<file path="src/rtl/hilo_pkg.sv">
// Shared definitions for the execute-stage HI/LO multiply/divide unit.
//   hilo_state_t : control FSM states of hilo_md_unit
//   DIV_ITERS    : quotient bits produced by the iterative divider
//   DIV0_QUOT    : LO value written on a divide by zero
//   magnitude()  : absolute value of an operand when treated as signed
package hilo_pkg;

  typedef enum logic [2:0] {
    IDLE,
    MUL,
    DIV,
    FIX,
    DONE
  } hilo_state_t;

  localparam int unsigned DIV_ITERS = 32;
  localparam logic [31:0] DIV0_QUOT = 32'hFFFF_FFFF;

  // 0x80000000 maps onto itself, which is the correct unsigned magnitude.
  function automatic logic [31:0] magnitude(input logic [31:0] v, input logic sgn);
    return (sgn && v[31]) ? (~v + 32'd1) : v;
  endfunction

endpackage

</file>
<file path="src/rtl/hilo_md_unit_div_iter.sv">
// Radix-2 restoring divider on unsigned magnitudes, one quotient bit per clock.
//   clk, rst  : clock, asynchronous active-high reset
//   start     : load dividend/divisor and begin a DIV_ITERS-cycle division
//   dividend  : unsigned dividend magnitude
//   divisor   : unsigned divisor magnitude
//   quot, rem : result, valid from the edge that completes the last iteration
//   last      : high during the cycle whose edge performs the final iteration
module div_iter
  import hilo_pkg::*;
(
  input  logic        clk,
  input  logic        rst,
  input  logic        start,
  input  logic [31:0] dividend,
  input  logic [31:0] divisor,
  output logic [31:0] quot,
  output logic [31:0] rem,
  output logic        last
);

  // acc = {partial remainder, remaining dividend bits / quotient bits}
  logic [63:0] acc;
  logic [5:0]  cnt;
  logic [32:0] trial;

  // The shifted partial remainder can need 33 bits before the subtract.
  assign trial = acc[63:31] - {1'b0, divisor};

  always_ff @(posedge clk or posedge rst) begin
    if (rst) begin
      acc <= '0;
      cnt <= 6'(DIV_ITERS);
    end else if (start) begin
      acc <= {32'd0, dividend};
      cnt <= '0;
    end else if (cnt != 6'(DIV_ITERS)) begin
      if (!trial[32]) begin
        acc <= {trial[31:0], acc[30:0], 1'b1};
      end else begin
        acc <= {acc[62:0], 1'b0};
      end
      cnt <= cnt + 6'd1;
    end
  end

  assign quot = acc[31:0];
  assign rem  = acc[63:32];
  assign last = (cnt == 6'(DIV_ITERS - 1));

endmodule

</file>
<file path="src/rtl/hilo_md_unit.sv">
// Execute-stage HI/LO unit: MTHI/MTLO, MULT/MULTU, DIV/DIVU.
//   clk, rst       : clock, asynchronous active-high reset
//   flush          : cancels the instruction in EX (aborts a running op)
//   hilowrite      : EX instruction writes HI/LO
//   regToHilo_hi   : MTHI, srca -> HI
//   regToHilo_lo   : MTLO, srca -> LO
//   mdToHilo       : multiply/divide result -> HI/LO
//   mulOrdiv       : 1 = multiply, 0 = divide
//   isSign         : signed operands
//   srca, srcb     : rs / rt operands
//   stall_e        : freezes IF/ID/EX while a mul/div is in progress
//   hi_o, lo_o     : architectural HI/LO registers
// Only WIDTH = 32 is supported.
module hilo_md_unit
  import hilo_pkg::*;
#(
  parameter int unsigned WIDTH = 32
) (
  input  logic             clk,
  input  logic             rst,
  input  logic             flush,
  input  logic             hilowrite,
  input  logic             regToHilo_hi,
  input  logic             regToHilo_lo,
  input  logic             mdToHilo,
  input  logic             mulOrdiv,
  input  logic             isSign,
  input  logic [WIDTH-1:0] srca,
  input  logic [WIDTH-1:0] srcb,
  output logic             stall_e,
  output logic [WIDTH-1:0] hi_o,
  output logic [WIDTH-1:0] lo_o
);

  hilo_state_t state, next_state;

  logic             idle_wr;
  logic             start;
  logic [WIDTH-1:0] a_q, b_q;
  logic             sign_q;
  logic             sa, sb;

  logic [2*WIDTH-1:0] a_ext, b_ext, product;

  logic [WIDTH-1:0] div_quot, div_rem;
  logic [WIDTH-1:0] quot_fix, rem_fix;
  logic             div_last;

  // Gating with rst keeps stall_e low for the whole reset, even while the
  // held mul/div instruction is still presented on the inputs.
  assign idle_wr = (state == IDLE) && hilowrite && !flush && !rst;
  assign start   = idle_wr && mdToHilo;

  assign stall_e = start || (state == MUL) || (state == DIV) || (state == FIX);

  always_ff @(posedge clk or posedge rst) begin
    if (rst) begin
      state <= IDLE;
    end else begin
      state <= next_state;
    end
  end

  // mul vs div is captured by the MUL/DIV state itself, so mulOrdiv needs
  // no separate latch.
  always_comb begin
    next_state = state;
    case (state)
      IDLE: if (start) next_state = mulOrdiv ? MUL : DIV;
      MUL:  next_state = flush ? IDLE : DONE;
      DIV: begin
        if (flush)         next_state = IDLE;
        else if (div_last) next_state = FIX;
      end
      FIX:  next_state = flush ? IDLE : DONE;
      DONE: next_state = IDLE;
      default: next_state = IDLE;
    endcase
  end

  always_ff @(posedge clk or posedge rst) begin
    if (rst) begin
      a_q    <= '0;
      b_q    <= '0;
      sign_q <= 1'b0;
    end else if (start) begin
      a_q    <= srca;
      b_q    <= srcb;
      sign_q <= isSign;
    end
  end

  assign sa = sign_q && a_q[WIDTH-1];
  assign sb = sign_q && b_q[WIDTH-1];

  // Sign- or zero-extend to the full product width; the low 2*WIDTH bits of
  // the product are then correct for both signed and unsigned operands.
  assign a_ext   = {{WIDTH{sa}}, a_q};
  assign b_ext   = {{WIDTH{sb}}, b_q};
  assign product = a_ext * b_ext;

  div_iter u_div (
    .clk      (clk),
    .rst      (rst),
    .start    (start && !mulOrdiv),
    .dividend (magnitude(srca, isSign)),
    .divisor  (magnitude(srcb, isSign)),
    .quot     (div_quot),
    .rem      (div_rem),
    .last     (div_last)
  );

  assign quot_fix = (sa ^ sb) ? (~div_quot + 32'd1) : div_quot;
  assign rem_fix  = sa        ? (~div_rem + 32'd1)  : div_rem;

  always_ff @(posedge clk or posedge rst) begin
    if (rst) begin
      hi_o <= '0;
      lo_o <= '0;
    end else begin
      case (state)
        IDLE: begin
          if (idle_wr && regToHilo_hi) hi_o <= srca;
          if (idle_wr && regToHilo_lo) lo_o <= srca;
        end
        MUL: begin
          if (!flush) {hi_o, lo_o} <= product;
        end
        FIX: begin
          if (!flush) begin
            if (b_q == '0) begin
              hi_o <= a_q;
              lo_o <= DIV0_QUOT;
            end else begin
              hi_o <= rem_fix;
              lo_o <= quot_fix;
            end
          end
        end
        default: ;
      endcase
    end
  end

endmodule

</file>
<file path="config.mk">
export PLATFORM = asap7
export DESIGN_NAME = hilo_md_unit
export DESIGN_NICKNAME = d
export VERILOG_FILES = /design/src/rtl/hilo_pkg.sv /design/src/rtl/hilo_md_unit_div_iter.sv /design/src/rtl/hilo_md_unit.sv
export SDC_FILE = /design/constraint.sdc
export NUM_CORES = 2
export LEC_CHECK = 0
export ABC_AREA = 1
export BUFFER_PORTS_ARGS = -buffer_cell BUFx2_ASAP7_75t_R
export CORE_MARGIN = 1
export CORE_UTILIZATION = 51
export CORNER = BC
export CTS_BUF_LIST = BUFx4_ASAP7_75t_R
export CTS_CLUSTER_SIZE = 40
export DETAILED_ROUTE_END_ITERATION = 12
export PLACE_DENSITY = 0.76
export SLEW_MARGIN = 10
export SYNTH_ARGS = -nofsm -noshare
export SYNTH_HDL_FRONTEND = slang
export SYNTH_SLANG_ARGS = --single-unit
</file>
<file path="constraint.sdc">
# times in ps, capacitances in fF
create_clock -name clk -period 1205 [get_ports clk]
set_input_delay 0 -clock clk [delete_from_list [all_inputs] [get_ports clk]]
set_output_delay 0 -clock clk [all_outputs]
set_load 10 [all_outputs]
</file>
Yosys cells after proc, flatten, opt, wreduce, memory -nomap -nowiden
Cells that the tools add are included.
{"block": "word_totals", "register_bits": 202, "input_bits": 73, "output_inout_bits": 65, "elab_cells": 81}
{"block": "classes", "addsub": 6, "mul": 1, "eq_ne": 11, "n_mux": 25, "bitwise_logic": 5, "n_reduce_logical": 25}
{"op": "32-bit two-way mux", "n": 12}
{"op": "64-bit two-way mux", "n": 3}
{"op": "32-bit one-hot mux with 3 select lines", "n": 2}
{"op": "32-bit by 1-bit adder with 32-bit output (second input constant)", "n": 4}
{"op": "32-bit inverter", "n": 4}
{"op": "33-bit by 33-bit multiplier with 64-bit output", "n": 1}
{"op": "33-bit by 32-bit subtractor with 33-bit output", "n": 1}
{"op": "32-bit zero test", "n": 1}
{"op": "3-bit two-way mux", "n": 4}
{"op": "6-bit two-way mux", "n": 2}
{"op": "1-bit logical AND", "n": 11}
{"op": "3-bit one-hot mux with 3 select lines", "n": 1}
{"op": "4-bit AND reduction", "n": 2}
{"op": "6-bit by 1-bit adder with 6-bit output (second input constant)", "n": 1}
{"op": "3-bit by 2-bit equality test with 1-bit output (second input constant)", "n": 2}
{"op": "6-bit by 5-bit equality test with 1-bit output (second input constant)", "n": 1}
{"op": "2-bit != test (second input constant)", "n": 3}
{"op": "6-bit != test (second input constant)", "n": 1}
{"op": "2-bit by 1-bit != test with 1-bit output (second input constant)", "n": 2}
{"op": "3-bit by 1-bit equality test with 1-bit output (second input constant)", "n": 1}
{"op": "1-bit zero test", "n": 3}
{"op": "3-bit zero test", "n": 1}
{"op": "1-bit logical OR", "n": 3}
{"op": "3-bit != test (second input constant)", "n": 1}
{"op": "6 further kinds", "n": 6}

Depth between registers and ports, before layout
{"block": "logic_depth", "depth_word": 8, "mapped_depth": 44}

By module
A second synthesis with hierarchy kept.
{"block": "hier_totals", "cells_unflattened": 7486, "area_unflattened_um2": 793.589}
{"module": "hilo_md_unit", "instances": 1, "cells_each": 6647, "area_per_inst_um2": 693.614}
{"module": "div_iter", "instances": 1, "cells_each": 839, "area_per_inst_um2": 99.975}

Worst setup path before layout
OpenSTA, ideal clock, no wires.
{"block": "synth_timing", "path_kind": "reg-to-reg", "startpoint": "register b_q[1]", "endpoint": "register hi_o[28]", "setup_time_ps": 15.3, "arrival_ps": 851.0, "t_required_ps": 1189.7, "slack_ps": 338.7, "path_stages_with_launch": 42, "cell_sequence": "DFFASRHQNx1 -> BUFx2 -> BUFx2 -> BUFx2 -> NOR2x1 -> FAx1 -> INVx1 -> FAx1 -> INVx1 -> FAx1 -> INVx1 -> FAx1 -> XNOR2x2 -> XOR2x2 -> FAx1 -> INVx1 -> FAx1 -> XOR2x2 -> [6 not listed] -> MAJx2 -> INVx1 -> AOI21x1 -> NOR2x1 -> AO21x1 -> AO21x1 -> AND2x2 -> AO21x1 -> AOI21x1 -> INVx1 -> AND2x2 -> AO21x1 -> AO21x1 -> AOI21x1 -> OAI21x1 -> AOI21x1 -> OAI21x1 -> AOI22x1"}
{"block": "synth_between", "elab_chain_len": 4}
{"element": "start: declaration", "line_no": "hilo_md_unit.sv:39", "text": "logic [WIDTH-1:0] a_q, b_q;"}
{"element": "start signal: assignment", "line_no": "hilo_md_unit.sv:88", "text": "b_q <= srcb;"}
{"element": "parallel branches: the longest is 3 deep, another holds 33-bit by 33-bit multiplier with 64-bit output"}
{"element": "32-bit one-hot mux with 3 select lines *", "line_no": "hilo_md_unit.sv:121", "text": "case (state)"}
{"element": "end signal: assignment", "line_no": "hilo_md_unit.sv:123", "text": "if (idle_wr && regToHilo_hi) hi_o <= srca;"}
{"element": "end signal: assignment", "line_no": "hilo_md_unit.sv:132", "text": "hi_o <= a_q;"}
{"element": "end signal: assignment", "line_no": "hilo_md_unit.sv:135", "text": "hi_o <= rem_fix;"}
{"element": "end: declaration", "line_no": "hilo_md_unit.sv:31", "text": "output logic [WIDTH-1:0] hi_o,"}
Mark *: on every way between the ends. The select of a mux whose other input is x is not followed.
A chain may end at the register's enable or synchronous reset.

Worst setup path after layout
{"block": "layout_timing", "startpoint": "register b_q[8]", "endpoint": "register hi_o[28]"}
The elaborated chain is that of the path after synthesis.

==> results.md <==
- Crit-path leading delay family: adder cells
- Top layer in use: M7
- Chip height: slightly above 40 microns
- Crit path launch type: flop
- Gpl congestion: about 0.65
- Largest net degree at the start of global routing: about 120
- Synthesized netlist cell count: 7265
- Ys Warns: 1
- CTS Sinks: 202
- Worst hold path class: input port to flop
- CTS max path bufs: 3
- Overall Global Routing Usage: 15.6%
- First-pass GRT wire length: between 30 and 40 mm
- Critical path peak fanout: 24
- # DRC: 0
- Main flop type after synthesis: DFFASRHQNx1
- Fillers: 7453
- R2R cell count: 34
- Async S/R FF share, synth: 100%
- Clock Skews: 6.95 ps
- Non-filler cells, final: 8108
- Cell count along the critical path: 34
- Die area: 1680 sq um
- Worst-skew pair later-pin latency: 77 ps
- Via count: about 60000
- WL M3: 10.9 mm
- Worst Max-Slew Pin Slew: 253 ps
- Worst setup path endpoint: hi_o[28]$_DFFE_PP0P_
- Endpoints failing hold: 0
- Syn avg cell area: 0.107 sq um
- Post-route minimum period: 972 ps
- Critical Path Max Stage Delay: 127 ps
- DR iter-0 viols: 1482
- Fmax: 1030 MHz
- CP max-delay cell: DFFASRHQNx1
- Final Cycle Share: 80.7%
- I/O Buffers: roughly 140
- Grt ovf: 0
- Routed wl M4: between 4 and 5 mm
- Post-synthesis register bit count: 202
- WP data arrival: 1030 ps
- Row count: 144
- WP data required: 1263 ps
- H-tree levels: 2
- Synth cell types: 52
- Area growth syn-to-layout: 5.43%
- DR pass1 iterations: 4
- RSZ-0062 raised after global routing: no
- Share of cells above drive strength 1: 21.5%
- Final Core Density: 54.0%
- Kind of critical path: flop to flop
- Routed length on M2: 5.45 mm
- Vias in the first global route: 57400
- Final nets: 8820
- Setup TNS: 0 ps
- Detailed placement HPWL: ~17 mm
- Final Slew Violations: 0
- Crit path from: b_q[8]$_DFFE_PP0P_
- Hold path startpoint: srcb[25]
- CTS Root Cell: BUFx4
- Core area: 1510 sq um
- Max_cap viols: 0
- Synth Cell Area: 775 sq um
- Detail Route Antenna Nets: 0
- Ports: 138
- Die X: slightly above 40 microns
- ANT cells: 0
- WL final: 21.5 mm
- Number of buffers and inverters on the critical path: 7
- Worst-path clk slew: 15 ps
- WL/cell: 2.65 microns
- RR Endpoint: hi_o[28]$_DFFE_PP0P_
- CTS tree: done
- Register area share after synthesis: 9.88%
- FF-to-FF setup slack: around 230 ps
- Placed cell count: 7671
- Number of vias per cell: 7.39
- Final setup fails: 0
- Status: finished clean
- Starting Density: 51.2%
- CP Capture Type: flop
- CTS Buf Count: 36
- Reg2reg start: b_q[8]$_DFFE_PP0P_
- Slew HR: approximately a fifth
logic make-up after synthesis:
group / share of synthesized area, %
adders and majority gates: 27.2
AOI/OAI and AO/OA: 13.3
buffers and inverters: 15.8
and+or+nand+nor: 23.1
other: 0.00564
xor gates and xnor gates: 10.6
DFF: 9.88
state kept, by name, summed over array words and instances, names as in the netlist:
| signal | count |
|---|---|
| state | 3 |
| b_q | 32 |
| lo_o | 32 |
| hi_o | 32 |
| sign_q | 1 |
| a_q | 32 |
| u_div.cnt | 6 |
| u_div.acc | 64 |
metrics by stage:
| stage | hold slack [ps] | setup WS (ps) | cell area (sq um) |
|---|---|---|---|
| detailed placement | 17.5 | 263 | 784 |
| global placement | 17.7 | 270 | 784 |
| finish | 4.09 | 233 | 817 |
| global route | 0.0571 | 210 | 817 |
| floorplan | 2.92 | 339 | 784 |
| CTS | 0.561 | 257 | 817 |
cell type report:
cell class | count | area, sq um | share of cell area, %
Multi-Input combinational cell | 4527 | 576 | 70.5
Inverter | 2167 | 95.1 | 11.6
Sequential cell | 202 | 76.6 | 9.37
Timing Repair Buffer | 588 | 44.4 | 5.44
Tap cell | 361 | 10.5 | 1.29
Tie cell | 202 | 8.84 | 1.08
Clock buffer | 50 | 5.10 | 0.624
Clock inverter | 11 | 0.671 | 0.0821
Yosys cell counts (3+ instances only):
cell type | instances | area share, %
AND2x2 | 323 | 3.6
AND2x4 | 6 | 0.11
AND3x1 | 63 | 0.71
AND3x2 | 3 | 0.039
AND4x1 | 21 | 0.28
AND5x1 | 14 | 0.21
AO21x1 | 435 | 4.9
AO221x1 | 17 | 0.32
AO22x1 | 4 | 0.068
AO32x1 | 97 | 1.5
AOI211x1 | 12 | 0.27
AOI21x1 | 102 | 1.5
AOI221x1 | 11 | 0.29
AOI22x1 | 43 | 0.81
BUFx2 | 351 | 3.3
BUFx3 | 5 | 0.056
BUFx6f | 9 | 0.17
DFFASRHQNx1 | 202 | 9.9
FAx1 | 1023 | 27
INVx1 | 2155 | 12
INVx2 | 8 | 0.060
MAJx2 | 16 | 0.27
NAND2x1 | 231 | 2.6
NAND2x2 | 7 | 0.13
NAND3x1 | 11 | 0.23
NOR2x1 | 1272 | 14
NOR2x2 | 8 | 0.15
NOR3x1 | 6 | 0.12
OA211x2 | 24 | 0.36
OA21x2 | 88 | 1.2
OA22x2 | 4 | 0.075
OAI21x1 | 134 | 2.0
OR2x2 | 12 | 0.14
OR3x1 | 8 | 0.090
OR4x1 | 8 | 0.11
OR5x1 | 4 | 0.060
XNOR2x2 | 32 | 0.66
XOR2x1 | 10 | 0.23
XOR2x2 | 468 | 9.7
repair_timing:
item | 4_1_cts | 5_1_grt
gates resized for setup | 0 | 0
hold buffers | 374 | 1
endpoints found under the hold margin | 230 | 12
setup buffers | 0 | 0
metal layers:
metal / global-route usage (%) / up-vias
M1: - / 19500
M2: 32.6 / 33300
M3: 33.0 / 6359
M4: 6.67 / 785
M5: 3.77 / 29
M6: 0.0186 / 5
M7: 0.0661 / -
placed cells by master (no fill, tap or decap), drive strengths merged:
cell type and instances:
AND5 14, AO22 4, AOI221 11, TIEHI 202, OR3 8, OAI22 1
AND3 66, AOI211 12, AOI21 102, INV 2178, FA 1023, AOI22 43
OR5 4, XNOR2 34, OA211 24, AND4 23, OR4 8, AO21 436
XOR2 478, NAND2 238, AO32 97, NOR3 7, OR2 12, OA21 88
OA22 4, NAND3 13, BUF 638, AO221 17, MAJ 16, OAI21 134
AO31 1, AND2 329, NOR2 1280, DFFASRHQN 202
tightest hold or removal path, cell delays in order:
cell and delay, ps:
BUFx2 11, BUFx2 12, BUFx2 12, BUFx2 16
BUFx2 15, AO21x1 14, BUFx2 12
how the worst min path moves through the flow:
stage                                      endpoint  slack [ps]  depth (start not counted)
after CTS                       b_q[24]$_DFFE_PP0P_         0.6                          7
after detailed placement        b_q[10]$_DFFE_PP0P_          17                          2
after floorplan                 a_q[20]$_DFFE_PP0P_           3                          1
final                           b_q[25]$_DFFE_PP0P_           4                          7
after global placement    u_div.acc[24]$_DFFE_PP0P_          18                          2
after global routing            b_q[24]$_DFFE_PP0P_        0.06                          7
Power is not shown: default switching activity piles up to over one toggle a cycle in this logic, so the estimate is an artifact.
